--- src/rtl/blockram_tx_streamer_if.sv ---
// Handshake and bus signals between the TX streamer, its controller, the message RAM
// and the UART transmitter.
interface blockram_tx_streamer_if #(
    parameter int unsigned ADDR_BITS = 7,
    parameter int unsigned LEN_BITS  = 9
);
    logic                 start;
    logic [ADDR_BITS-1:0] base_addr;
    logic [LEN_BITS-1:0]  byte_count;
    logic                 busy;
    logic                 done;
    logic                 mem_read_en;
    logic [ADDR_BITS-1:0] mem_raddr;
    logic [31:0]          mem_rdata;
    logic [7:0]           tx_data;
    logic                 tx_valid;
    logic                 tx_ready;

    // Environment side: controller, RAM data return and UART ready.
    modport master (
        output start, base_addr, byte_count, mem_rdata, tx_ready,
        input  busy, done, mem_read_en, mem_raddr, tx_data, tx_valid
    );

    modport slave (
        input  start, base_addr, byte_count, mem_rdata, tx_ready,
        output busy, done, mem_read_en, mem_raddr, tx_data, tx_valid
    );
endinterface

--- src/rtl/blockram_tx_streamer.sv ---
// Streams a run of 32-bit message-RAM words to the UART TX as bytes, LSB first.
// One RAM read per word; 2 dead cycles (fetch + load) between words.
module blockram_tx_streamer #(
    parameter int unsigned ADDR_BITS = 7,
    parameter int unsigned LEN_BITS  = 9
) (
    input logic                    clk,
    input logic                    rst,
    blockram_tx_streamer_if.slave  bus
);

    typedef enum logic [2:0] {
        StIdle,
        StFetch,
        StLoad,
        StSend,
        StFinish
    } state_e;

    state_e               state_q, state_d;
    logic [ADDR_BITS-1:0] addr_q, addr_d;
    logic [LEN_BITS-1:0]  remaining_q, remaining_d;
    logic [2:0]           lanes_q, lanes_d;
    logic [31:0]          shift_q, shift_d;
    logic                 busy_q, busy_d;
    logic                 done_q, done_d;
    logic                 rd_en_q, rd_en_d;
    logic [ADDR_BITS-1:0] raddr_q, raddr_d;
    logic                 tx_valid_q, tx_valid_d;

    always_comb begin
        state_d     = state_q;
        addr_d      = addr_q;
        remaining_d = remaining_q;
        lanes_d     = lanes_q;
        shift_d     = shift_q;
        raddr_d     = raddr_q;

        case (state_q)
            StIdle: begin
                if (bus.start) begin
                    if (bus.byte_count != '0) begin
                        addr_d      = bus.base_addr;
                        remaining_d = bus.byte_count;
                        state_d     = StFetch;
                    end else begin
                        state_d = StFinish;
                    end
                end
            end
            StFetch: state_d = StLoad;
            StLoad: begin
                shift_d = bus.mem_rdata;
                lanes_d = (remaining_q >= LEN_BITS'(4)) ? 3'd4 : remaining_q[2:0];
                addr_d  = addr_q + ADDR_BITS'(1);
                state_d = StSend;
            end
            StSend: begin
                if (tx_valid_q && bus.tx_ready) begin
                    shift_d     = {8'h00, shift_q[31:8]};
                    remaining_d = remaining_q - LEN_BITS'(1);
                    lanes_d     = lanes_q - 3'd1;
                    if (remaining_q == LEN_BITS'(1)) begin
                        state_d = StFinish;
                    end else if (lanes_q == 3'd1) begin
                        state_d = StFetch;
                    end
                end
            end
            StFinish: state_d = StIdle;
            default:  state_d = StIdle;
        endcase

        // Outputs are registered from the next state so they line up with the state register.
        busy_d     = (state_d != StIdle);
        done_d     = (state_d == StFinish);
        rd_en_d    = (state_d == StFetch);
        tx_valid_d = (state_d == StSend);
        if (state_d == StFetch) begin
            raddr_d = addr_d;
        end
    end

    always_ff @(posedge clk) begin
        if (rst) begin
            state_q     <= StIdle;
            addr_q      <= '0;
            remaining_q <= '0;
            lanes_q     <= '0;
            shift_q     <= '0;
            busy_q      <= 1'b0;
            done_q      <= 1'b0;
            rd_en_q     <= 1'b0;
            raddr_q     <= '0;
            tx_valid_q  <= 1'b0;
        end else begin
            state_q     <= state_d;
            addr_q      <= addr_d;
            remaining_q <= remaining_d;
            lanes_q     <= lanes_d;
            shift_q     <= shift_d;
            busy_q      <= busy_d;
            done_q      <= done_d;
            rd_en_q     <= rd_en_d;
            raddr_q     <= raddr_d;
            tx_valid_q  <= tx_valid_d;
        end
    end

    assign bus.busy        = busy_q;
    assign bus.done        = done_q;
    assign bus.mem_read_en = rd_en_q;
    assign bus.mem_raddr   = raddr_q;
    assign bus.tx_valid    = tx_valid_q;
    // The low byte of the shift register is the byte on offer; it only moves on a handshake.
    assign bus.tx_data     = shift_q[7:0];

endmodule
--- src/flat_wrapper.sv ---
// flat-port wrapper written by rule: the top's interface ports become plain ports
module blockram_tx_streamer_flat 
#(
    parameter int unsigned ADDR_BITS = 7,
    parameter int unsigned LEN_BITS  = 9
)
  (clk, rst, bus_start, bus_base_addr, bus_byte_count, bus_mem_rdata, bus_tx_ready, bus_busy, bus_done, bus_mem_read_en, bus_mem_raddr, bus_tx_data, bus_tx_valid);
  blockram_tx_streamer_if #(.ADDR_BITS(ADDR_BITS), .LEN_BITS(LEN_BITS)) bus_i ();
  input logic clk;
  input logic rst;
  input wire logic [$bits(bus_i.start)-1:0] bus_start;
  input wire logic [$bits(bus_i.base_addr)-1:0] bus_base_addr;
  input wire logic [$bits(bus_i.byte_count)-1:0] bus_byte_count;
  input wire logic [$bits(bus_i.mem_rdata)-1:0] bus_mem_rdata;
  input wire logic [$bits(bus_i.tx_ready)-1:0] bus_tx_ready;
  output wire logic [$bits(bus_i.busy)-1:0] bus_busy;
  output wire logic [$bits(bus_i.done)-1:0] bus_done;
  output wire logic [$bits(bus_i.mem_read_en)-1:0] bus_mem_read_en;
  output wire logic [$bits(bus_i.mem_raddr)-1:0] bus_mem_raddr;
  output wire logic [$bits(bus_i.tx_data)-1:0] bus_tx_data;
  output wire logic [$bits(bus_i.tx_valid)-1:0] bus_tx_valid;
  assign bus_i.start = bus_start;
  assign bus_i.base_addr = bus_base_addr;
  assign bus_i.byte_count = bus_byte_count;
  assign bus_i.mem_rdata = bus_mem_rdata;
  assign bus_i.tx_ready = bus_tx_ready;
  assign bus_busy = bus_i.busy;
  assign bus_done = bus_i.done;
  assign bus_mem_read_en = bus_i.mem_read_en;
  assign bus_mem_raddr = bus_i.mem_raddr;
  assign bus_tx_data = bus_i.tx_data;
  assign bus_tx_valid = bus_i.tx_valid;
  blockram_tx_streamer #(.ADDR_BITS(ADDR_BITS), .LEN_BITS(LEN_BITS)) u_core (.clk(clk), .rst(rst), .bus(bus_i));
endmodule
--- config.mk ---
export PLATFORM = ihp-sg13g2
export DESIGN_NAME = blockram_tx_streamer_flat
export DESIGN_NICKNAME = d
export VERILOG_FILES = /design/src/rtl/blockram_tx_streamer_if.sv /design/src/rtl/blockram_tx_streamer.sv /design/src/flat_wrapper.sv
export SDC_FILE = /design/constraint.sdc
export NUM_CORES = 1
export LEC_CHECK = 0
export BUFFER_PORTS_ARGS = -buffer_cell sg13g2_buf_4
export CAP_MARGIN = 10
export CORE_MARGIN = 25
export CORE_UTILIZATION = 50
export DETAILED_ROUTE_END_ITERATION = 6
export GPL_TIMING_DRIVEN = 1
export PLACE_DENSITY_LB_ADDON = 0.2
export REMOVE_ABC_BUFFERS = 1
export SETUP_SLACK_MARGIN = 0.05
export SYNTH_ARGS = -nofsm -noshare
export SYNTH_HDL_FRONTEND = slang
export SYNTH_SLANG_ARGS = --single-unit
--- constraint.sdc ---
create_clock -name clk -period 1.3 [get_ports clk]
set_input_delay 0.13 -clock clk [delete_from_list [all_inputs] [get_ports clk]]
set_output_delay 0.13 -clock clk [all_outputs]
set_load 0.02 [all_outputs]
# --- After elaboration in Yosys (flattened, before gate mapping) ---
# Cells that the tools add are included.
classes:
  add_sub_neg: 3
  n_eq_ne: 11
  mux: 18
  n_reduce_logical: 8
  n_lt_le_gt_ge: 1
ops:
  columns: ["cell", "count"]
  rows:
  - ["one-hot mux 32 bit (2 select lines)", 1]
  - ["two-way mux 32 bit", 1]
  - ["two-way mux 9 bit", 3]
  - ["two-way mux 3 bit", 7]
  - ["one-hot mux 9 bit (2 select lines)", 1]
  - ["two-way mux 7 bit", 2]
  - ["one-hot mux 7 bit (2 select lines)", 1]
  - ["one-hot mux 3 bit (4 select lines)", 1]
  - ["== test 3 x 1 -> 1 bit (second input constant)", 3]
  - ["== test 3 x 2 -> 1 bit (second input constant)", 3]
  - ["== test 9 x 1 -> 1 bit (second input constant)", 1]
  - ["greater-or-equal comparator 9 x 3 -> 1 bit (second input constant)", 1]
  - ["nonzero test 9 bit", 1]
  - ["subtractor 9 x 1 -> 9 bit (second input constant)", 1]
  - ["adder 7 x 1 -> 7 bit (second input constant)", 1]
  - ["one-hot mux 3 bit (2 select lines)", 1]
  - ["inequality test 2 x 1 -> 1 bit (second input constant)", 2]
  - ["AND reduction 4 bit", 1]
  - ["nonzero test 2 bit", 2]
  - ["== test 3 bit (second input constant)", 1]
  - ["zero test 3 bit", 1]
  - ["nonzero test 3 bit", 1]
  - ["subtractor 3 x 1 -> 3 bit (second input constant)", 1]
  - ["inequality test 2 bit (second input constant)", 1]
  - ["other kinds (2)", 2]
totals:
  inputBits: 52
  wordCells: 51
  regBits: 65
  out_inout_bits: 19

# --- Longest topological paths before layout ---
# Gate-level depths: netlist of the first run.
logic_depth:
  word_depth: 6
  mapped_depth: 8
  ltp_nobuf: 5

# --- Least setup slack after synthesis of the first run ---
# No wires, ideal clock.
synth_path:
  path_type: "register -> register"
  start: "register u_core.remaining_q[6]"
  end: "register u_core.raddr_q[1], in the netlist u_core.bus.mem_raddr[1]"
  path_buffers: 1
  setup_ns: 0.139
  t_arrival_ns: 0.990
  stages_incl_launch_ff: 7
  path_slack_ns: 0.172
  t_required_ns: 1.161
  path_cell_list: "dfrbpq_1 -> nor4_2 -> nand4_1 -> a22oi_1 -> buf_4 -> a221oi_1 -> a221oi_1"
synth_via:
  elab_chain_cells: 5
synth_lines:
  columns: ["element", "line_no", "text"]
  rows:
  - ["from (decl)", "blockram_tx_streamer.sv:22", "logic [LEN_BITS-1:0] remaining_q, remaining_d;"]
  - ["from (signal assigned)", "blockram_tx_streamer.sv:99", "remaining_q <= remaining_d;"]
  - ["== test 9 x 1 -> 1 bit", "blockram_tx_streamer.sv:63", "if (remaining_q == LEN_BITS'(1)) begin"]
  - ["two-way mux 3 bit", "blockram_tx_streamer.sv:63", null]
  - ["two-way mux 3 bit", "blockram_tx_streamer.sv:59", "if (tx_valid_q && bus.tx_ready) begin"]
  - ["one-hot mux 3 bit (4 select lines)", "blockram_tx_streamer.sv:39", "case (state_q)"]
  - ["== test 3 x 1 -> 1 bit", "blockram_tx_streamer.sv:79", "if (state_d == StFetch) begin"]
  - ["to (signal assigned)", "blockram_tx_streamer.sv:105", "raddr_q <= raddr_d;"]
  - ["to (decl)", "blockram_tx_streamer.sv:28", "logic [ADDR_BITS-1:0] raddr_q, raddr_d;"]
# Every way passes these cells.
# A chain may end at the register's enable or synchronous reset.

# --- Worst setup path in the final report of the first run ---
layout_path:
  start: "register u_core.state_q[2]"
  end: "register u_core.raddr_q[0], in the netlist u_core.bus.mem_raddr[0]"
layout_via:
  elab_chain_cells: 5
layout_lines:
  columns: ["element", "line_no", "text"]
  rows:
  - ["from (decl)", "blockram_tx_streamer.sv:20", "state_e state_q, state_d;"]
  - ["from (signal assigned)", "blockram_tx_streamer.sv:86", "state_q <= StIdle;"]
  - ["from (signal assigned)", "blockram_tx_streamer.sv:97", "state_q <= state_d;"]
  - ["two-way mux 3 bit", "blockram_tx_streamer.sv:65", "end else if (lanes_q == 3'd1) begin"]
  - ["two-way mux 3 bit", "blockram_tx_streamer.sv:63", null]
  - ["two-way mux 3 bit", "blockram_tx_streamer.sv:59", null]
  - ["one-hot mux 3 bit (4 select lines)", "blockram_tx_streamer.sv:39", null]
  - ["== test 3 x 1 -> 1 bit", "blockram_tx_streamer.sv:79", null]
# Several ways; a longest one is shown, not always the timed one.

==> impl_metrics.py, run 1 <==
metrics = {
    "status": {
        "status": "complete, but fails checks",
        "violations": "fanout limit",
    },
    "global_routing": {
        "grt_first_pass_wirelength_mm": 21.6,
        "globalRouteTotalUtil": 0.0726,
        "pin_count_of_the_biggest_net_entering_global_routing": 17,
        "via_count_of_the_first_global_routing_pass": 3431,
        "globalRoute.totalOverflow": 0,
        "grt_antenna_before_repair": 0,
    },
    "synthesis": {
        "predominant_post_synthesis_flop_cell": "sg13g2_dfrbpq_1",
        "ys_ff_latch": 64,
        "netlist_area_sq_um": 6330,
        "synth.avg_cell_area_sq_um": 15.9,
        "synthesis.instances": 397,
        "ys_warn_count": 1,
        "portion_of_the_post_synthesis_area_used_by_sequential_elements": 0.495,
        "post_synth_num_cell_types": 33,
    },
    "clock_tree": {
        "cts.reportedPaths.clkPinSlew_ps": 30,
        "clock-sinks": 64,
        "cts-buffers-inserted": 17,
        "clock_network_latency_to_the_later_pin_of_the_worst_skew_pair_ps": 330,
        "cts.root.buffer_cell": "sg13g2_buf_4",
        "cts-htree-levels": 4,
        "clock_tree_from_tritoncts": "done",
        "clk_buf_depth": 2,
    },
    "worst_setup_path": {
        "cp_data_required_time_ps": 1510,
        "worst_setup_path_end_kind": "flip-flop",
        "worst-endpoint-arrival_ps": 1430,
        "path_class": "reg -> reg",
        "critical_path.max_fanout": 7,
        "critPathLaunchType": "flip-flop",
    },
    "timing": {
        "final_setup_vio_count": 0,
        "setup-tns-final_ps": 0,
        "grt_setup_unrepaired": "yes",
        "timing.fmax_mhz": 819,
        "finalWorstPathRequiredPeriod_ps": 1220,
        "drv_fanout": 1,
        "timing.final.crit_share": 0.939,
        "final-max-slew-violation-count": 0,
        "final_hold_violation_count": 0,
        "max_slew.worst_pin.slew_ps": 265,
        "fin_worst_skew_ps": 2.70,
        "slew-limit-headroom": 0.894,
    },
    "final_layout": {
        "layout-drive-gt1-share": 0.223,
        "fin_cells": 583,
        "nNetsFinal": 637,
        "antennaDiodeCount": 0,
        "area_growth_from_synthesis_to_layout_pct": 36.2,
        "fillers": 583,
    },
    "die": {
        "placementRows": 29,
        "die_width_um": 163,
        "coreArea_sq_um": 12300,
        "dieHeight_um": 163,
        "design.portCount": 71,
        "die-area_sq_um": 26400,
        "tapcell.inserted": 0,
        "initial_utilization": 0.516,
    },
    "pwr": {
        "power.switching_mw": 1.03,
        "p_comb_frac": 0.150,
        "p_per_area_nw_per_um2": 609,
        "clockPowerShare": 0.279,
        "total_leakage_power_nw": 285,
        "switching_share": 0.196,
        "ir_worst_vdd_v": 0.00860,
        "internal-power_mw": 4.22,
        "seqPwrFrac": 0.571,
    },
    "detailed_routing": {
        "detail-route-antenna-nets": 0,
        "postRouteWirelength_mm": 13.6,
        "drt_pass_1_iters": 4,
        "drcViolationCount": 0,
        "drt-wirelength-per-cell_um": 23.4,
        "drt_iter0_markers": 200,
        "post_drt_via_cell_ratio": 5.73,
        "number_of_vias_in_the_routed_layout": 3340,
    },
    "placement": {
        "dp_hpwl_mm": 10.7,
        "port-buffer-count": 70,
        "routabilityCongestion": 0.514,
        "number_of_placed_cells_counting_well_taps": 547,
    },
    "job": {
        "max-cap-violations": 0,
    },
    "min_path": {
        "holdCritPathClass": "in -> reg",
    },
}
[routing by layer]
layer / up-vias / share of wire / wire (um) / track usage
Metal1: 1780 / - / - / -
Metal2: 1497 / 0.56 / 7660 / 0.195
Metal3: 63 / 0.41 / 5620 / 0.104
Metal4: 0 / 0.026 / 348 / 0.00189
Metal5: - / 0 / 0 / 0
[area by class of cell]
class                           instances  area, sq um  area share
Sequential cell                        64         3150       0.365
Multi-Input combinational cell        280         2840       0.329
Timing Repair Buffer                  146         1710       0.198
Tie cell                               64          464      0.0539
Clock buffer                           17          392      0.0455
Inverter                               12         67.1     0.00779
[cells in the final DEF, fill, tap and decap left out, types with 17 or more instances in the layout]
cell             Yosys  layout
sg13g2_buf_1        28      46
sg13g2_a21oi_1      27      26
sg13g2_buf_2         6      17
sg13g2_dfrbpq_1     64      57
sg13g2_buf_4         5      75
sg13g2_nor2_1       62      62
sg13g2_nor3_1       35      34
sg13g2_tiehi         1      64
sg13g2_and2_1       30      30
sg13g2_a221oi_1     33      33
sg13g2_o21ai_1      18      18
[cell usage after synthesis, types with 7 or more instances]
library cell | n | share of area
sg13g2_nand2_1 | 11 | 0.013
sg13g2_and2_1 | 30 | 0.043
sg13g2_nor2_1 | 62 | 0.071
sg13g2_nor3_1 | 35 | 0.050
sg13g2_o21ai_1 | 18 | 0.026
sg13g2_a21oi_1 | 27 | 0.039
sg13g2_a22oi_1 | 15 | 0.026
sg13g2_a21o_1 | 7 | 0.014
sg13g2_buf_1 | 28 | 0.032
sg13g2_a221oi_1 | 33 | 0.076
sg13g2_dfrbpq_1 | 64 | 0.50
sg13g2_inv_1 | 12 | 0.010
[flip-flops by register name, indices dropped and copies added, names as in the netlist]
name / flops
u_core.shift_q: 32
u_core.remaining_q: 9
u_core.addr_q: 7
u_core.bus.mem_raddr: 7
u_core.lanes_q: 3
u_core.state_q: 3
u_core.bus.busy: 1
u_core.bus.mem_read_en: 1
u_core.bus.tx_valid: 1
[logic make-up (layout without fill, tap and decap cells)]
kind of cell / Yosys count / after routing / synth area share
AO/OA/AOI/OAI: 101 / 101 / 0.182
AND/OR/NAND/NOR: 173 / 173 / 0.240
XOR/XNOR: 2 / 2 / 0.00459
flip-flops: 64 / 64 / 0.495
other: 1 / 64 / 0.00115
multiplexers: 4 / 4 / 0.0118
buffers and inverters: 52 / 175 / 0.0648
[power by group through the flow]
stage,clock (mW),combinational [mW],sequential (mW)
final,1.46,0.785,3.00
after global routing,1.57,0.871,3.01
after CTS,1.48,0.755,2.99
after detailed placement,0,0.730,3.02
after global placement,0,0.717,3.01
after floorplan,0,0.367,3.03
[worst paths after layout]
kind | from | to | slack, ps | cells past startpoint
max reg2reg | u_core.state_q[2] | u_core.bus.mem_raddr[0] | 80 | 7
max | u_core.state_q[2] | u_core.bus.mem_raddr[0] | 80 | 7
min | bus_byte_count[0] | u_core.remaining_q[0] | 20 | 3
min reg2reg | u_core.shift_q[28] | u_core.shift_q[28] | 300 | 2
[timing repair]
item,4_1_cts,5_1_grt
hold buffers,8,1
pin swaps,0,7
setup buffers,2,9
endpoints found under the hold margin,9,1
endpoints found under the setup margin,14,50
resized for setup,3,26
[metrics by stage]
stage | utilization | hold WS (ps) | instance area, sq um | power (mW) | setup WS, ps
3_3_place_gp | 0.644 | 293 | 7890 | 3.73 | 36.9
5_1_grt | 0.703 | 1.02 | 8620 | 5.45 | 6.97
2_1_floorplan | - | 183 | 6440 | 3.40 | -1030
4_1_cts | 0.688 | 6.63 | 8440 | 5.22 | 27.4
6_report | 0.703 | 22.5 | 8620 | 5.25 | 79.3
3_5_place_dp | 0.644 | 296 | 7890 | 3.75 | -11.2
[critical path, stage by stage (launching register included)]
cell and delay (ps):
sg13g2_dfrbpq_2 210, sg13g2_nand3b_1 150, sg13g2_buf_4 120, sg13g2_nor4_2 150, sg13g2_a22oi_1 130, sg13g2_buf_4 130, sg13g2_a21o_1 130, sg13g2_a21oi_1 70
No activity file was read; power rests on OpenSTA's default activity.
==> run 2: changes to the inputs <==
--- a/config.mk
+++ b/config.mk
@@ -8,7 +8,7 @@
 export BUFFER_PORTS_ARGS = -buffer_cell sg13g2_buf_4
 export CAP_MARGIN = 10
 export CORE_MARGIN = 25
-export CORE_UTILIZATION = 50
+export CORE_UTILIZATION = 56
 export DETAILED_ROUTE_END_ITERATION = 6
 export GPL_TIMING_DRIVEN = 1
 export PLACE_DENSITY_LB_ADDON = 0.2
==> run 2 against run 1 <==
Effect of this change:
- the flow still finishes with violations (fanout limit)
- clock skew increased by 2.1 ps
- setup slack worse by 34 ps
- global-route usage up 0.73 points
- sequential cell count unchanged
- critical path type unchanged
==> impl_metrics.py, run 2 (same netlist as run 1, synthesis figures left out) <==
metrics = {
    "die": {
        "tapcell.inserted": 0,
        "die-area_sq_um": 24400,
        "initial_utilization": 0.587,
        "placementRows": 27,
        "die_width_um": 156,
        "coreArea_sq_um": 10800,
        "design.portCount": 71,
        "dieHeight_um": 156,
    },
    "pwr": {
        "p_per_area_nw_per_um2": 613,
        "seqPwrFrac": 0.573,
        "p_comb_frac": 0.151,
        "internal-power_mw": 4.21,
        "total_leakage_power_nw": 202,
        "ir_worst_vdd_v": 0.00788,
        "power.switching_mw": 1.03,
        "clockPowerShare": 0.276,
        "switching_share": 0.196,
    },
    "global_routing": {
        "grt_antenna_before_repair": 0,
        "globalRouteTotalUtil": 0.0799,
        "grt_first_pass_wirelength_mm": 22.1,
        "via_count_of_the_first_global_routing_pass": 3416,
        "globalRoute.totalOverflow": 0,
        "pin_count_of_the_biggest_net_entering_global_routing": 17,
    },
    "timing": {
        "final_setup_vio_count": 0,
        "final_hold_violation_count": 0,
        "grt_setup_unrepaired": "yes",
        "final-max-slew-violation-count": 0,
        "worst_slack_ps": 45.1,
        "drv_fanout": 1,
        "max_slew.worst_pin.slew_ps": 276,
        "timing.final.crit_share": 0.965,
        "slew-limit-headroom": 0.890,
        "fin_worst_skew_ps": 4.78,
        "timing.fmax_mhz": 797,
        "finalWorstPathRequiredPeriod_ps": 1250,
    },
    "detailed_routing": {
        "drt-wirelength-per-cell_um": 24.4,
        "drt_pass_1_iters": 4,
        "metal4_length_um": 565,
        "post_drt_via_cell_ratio": 6.03,
        "route.metal3.wl_mm": 5.62,
        "postRouteWirelength_mm": 14.0,
        "drt-metal2-wl_mm": 7.86,
        "number_of_vias_in_the_routed_layout": 3468,
        "drcViolationCount": 0,
        "detail-route-antenna-nets": 0,
        "drt_iter0_markers": 234,
    },
    "placement": {
        "port-buffer-count": 70,
        "setup_slack_at_placement_ps": 5.03,
        "dp_hpwl_mm": 11.0,
        "routabilityCongestion": 0.524,
    },
    "job": {
        "max-cap-violations": 0,
    },
    "clock_tree": {
        "clock_network_latency_to_the_later_pin_of_the_worst_skew_pair_ps": 330,
        "cts.root.buffer_cell": "sg13g2_buf_4",
        "clock_tree_from_tritoncts": "done",
        "clk_buf_depth": 2,
        "cts.reportedPaths.clkPinSlew_ps": 30,
        "cts-buffers-inserted": 17,
        "cts-htree-levels": 4,
        "clock-sinks": 64,
    },
    "worst_setup_path": {
        "critical_path.max_fanout": 3,
        "worst_setup_path_end_kind": "flip-flop",
        "path_class": "reg -> reg",
        "cp_data_required_time_ps": 1480,
        "rr_worst_depth": 6,
        "critPathLaunchType": "flip-flop",
        "worst-endpoint-arrival_ps": 1430,
    },
    "final_layout": {
        "layout_commonest_cell": "sg13g2_buf_4",
        "nNetsFinal": 629,
        "largest_registers": "u_core.shift_q (32), u_core.remaining_q (9)",
        "ff_latch_area_sq_um": 3140,
        "final_core_util": 0.793,
        "fillers": 446,
        "largest_register": "u_core.shift_q",
        "most-common-layout-cells": "77 x sg13g2_buf_4, 64 x sg13g2_tiehi, 61 x sg13g2_nor2_1, 59 x sg13g2_dfrbpq_1, 38 x sg13g2_buf_1",
        "area_growth_from_synthesis_to_layout_pct": 35.1,
        "largest_register_ff_count": 32,
        "layout-drive-gt1-share": 0.230,
        "multi_input_comb_area_sq_um": 2830,
        "antennaDiodeCount": 0,
    },
    "status": {
        "status": "complete, but fails checks",
        "violations": "fanout limit",
    },
    "min_path": {
        "holdCritPathClass": "in -> reg",
        "min_path_cells": 3,
    },
}
==> run 2: cell types whose count changed in the layout (fill, tap and decap cells not counted), moves of 2 or more <==
cell / change
sg13g2_nor4_1: +3
sg13g2_buf_4: +2
sg13g2_a21oi_1: -2
sg13g2_dlygate4sd3_1: -3
sg13g2_buf_1: -8
sg13g2_a21oi_2: +2
sg13g2_dfrbpq_2: -2
sg13g2_dfrbpq_1: +2
sg13g2_nor4_2: -3
==> run 2: final cells by class <==
type                    instances  area share
flip-flops and latches         64       0.368
multi-input cells             280       0.331
repair buffers                138       0.194
tie cells                      64      0.0543
clock buffers                  17      0.0458
inverters                      12     0.00785
==> run 2: repair_timing <==
item / CTS / global route
gates resized for setup: 2 / 32
hold endpoints to repair: 5 / 2
pin swaps: 2 / 12
setup buffers: 1 / 6
setup endpoints to repair: 17 / 52
hold buffers: 4 / 2
==> run 2: metrics by stage <==
| step | cell area, sq um | TNS [ps] | power (mW) | hold slack [ps] | instances |
|---|---|---|---|---|---|
| 2_1_floorplan | 6440 | -40550 | 3.40 | 183 | 420 |
| 3_3_place_gp | 7920 | 0 | 3.73 | 294 | 547 |
| 3_5_place_dp | 7920 | 0 | 3.76 | 297 | 547 |
| 4_1_cts | 8380 | 0 | 5.23 | 0.643 | 569 |
| 5_1_grt | 8550 | -379 | 5.45 | 4.21 | 575 |
| 6_report | 8550 | 0 | 5.24 | 7.69 | 575 |
==> run 2: worst max-delay path, stage by stage (launching register included) <==
cell	delay, ps
sg13g2_dfrbpq_2	190
sg13g2_nor4_2	180
sg13g2_nand4_1	220
sg13g2_a22oi_1	180
sg13g2_buf_2	130
sg13g2_a221oi_1	40
sg13g2_a221oi_1	160
==> run 2: final timing paths <==
check | start | endpoint | slack, ps
max | u_core.remaining_q[7] | u_core.bus.mem_raddr[1] | 50
min | bus_mem_rdata[29] | u_core.shift_q[29] | 8
max reg2reg | u_core.remaining_q[7] | u_core.bus.mem_raddr[1] | 50
min reg2reg | u_core.shift_q[31] | u_core.shift_q[31] | 300
==> run 2: metal layers <==
metal	up-vias	share of wire	GRT usage
Metal4	0	0.040	0.00151
Metal2	1579	0.56	0.216
Metal1	1764	-	-
Metal5	-	0	0
Metal3	125	0.40	0.114
==> run 2: power groups by stage <==
| stage | sequential, mW | clock, mW | combinational [mW] |
|---|---|---|---|
| 2_1_floorplan | 3.03 | 0 | 0.367 |
| 3_3_place_gp | 3.01 | 0 | 0.721 |
| 3_5_place_dp | 3.02 | 0 | 0.742 |
| 4_1_cts | 2.99 | 1.47 | 0.760 |
| 5_1_grt | 3.01 | 1.56 | 0.873 |
| 6_report | 3.00 | 1.45 | 0.792 |
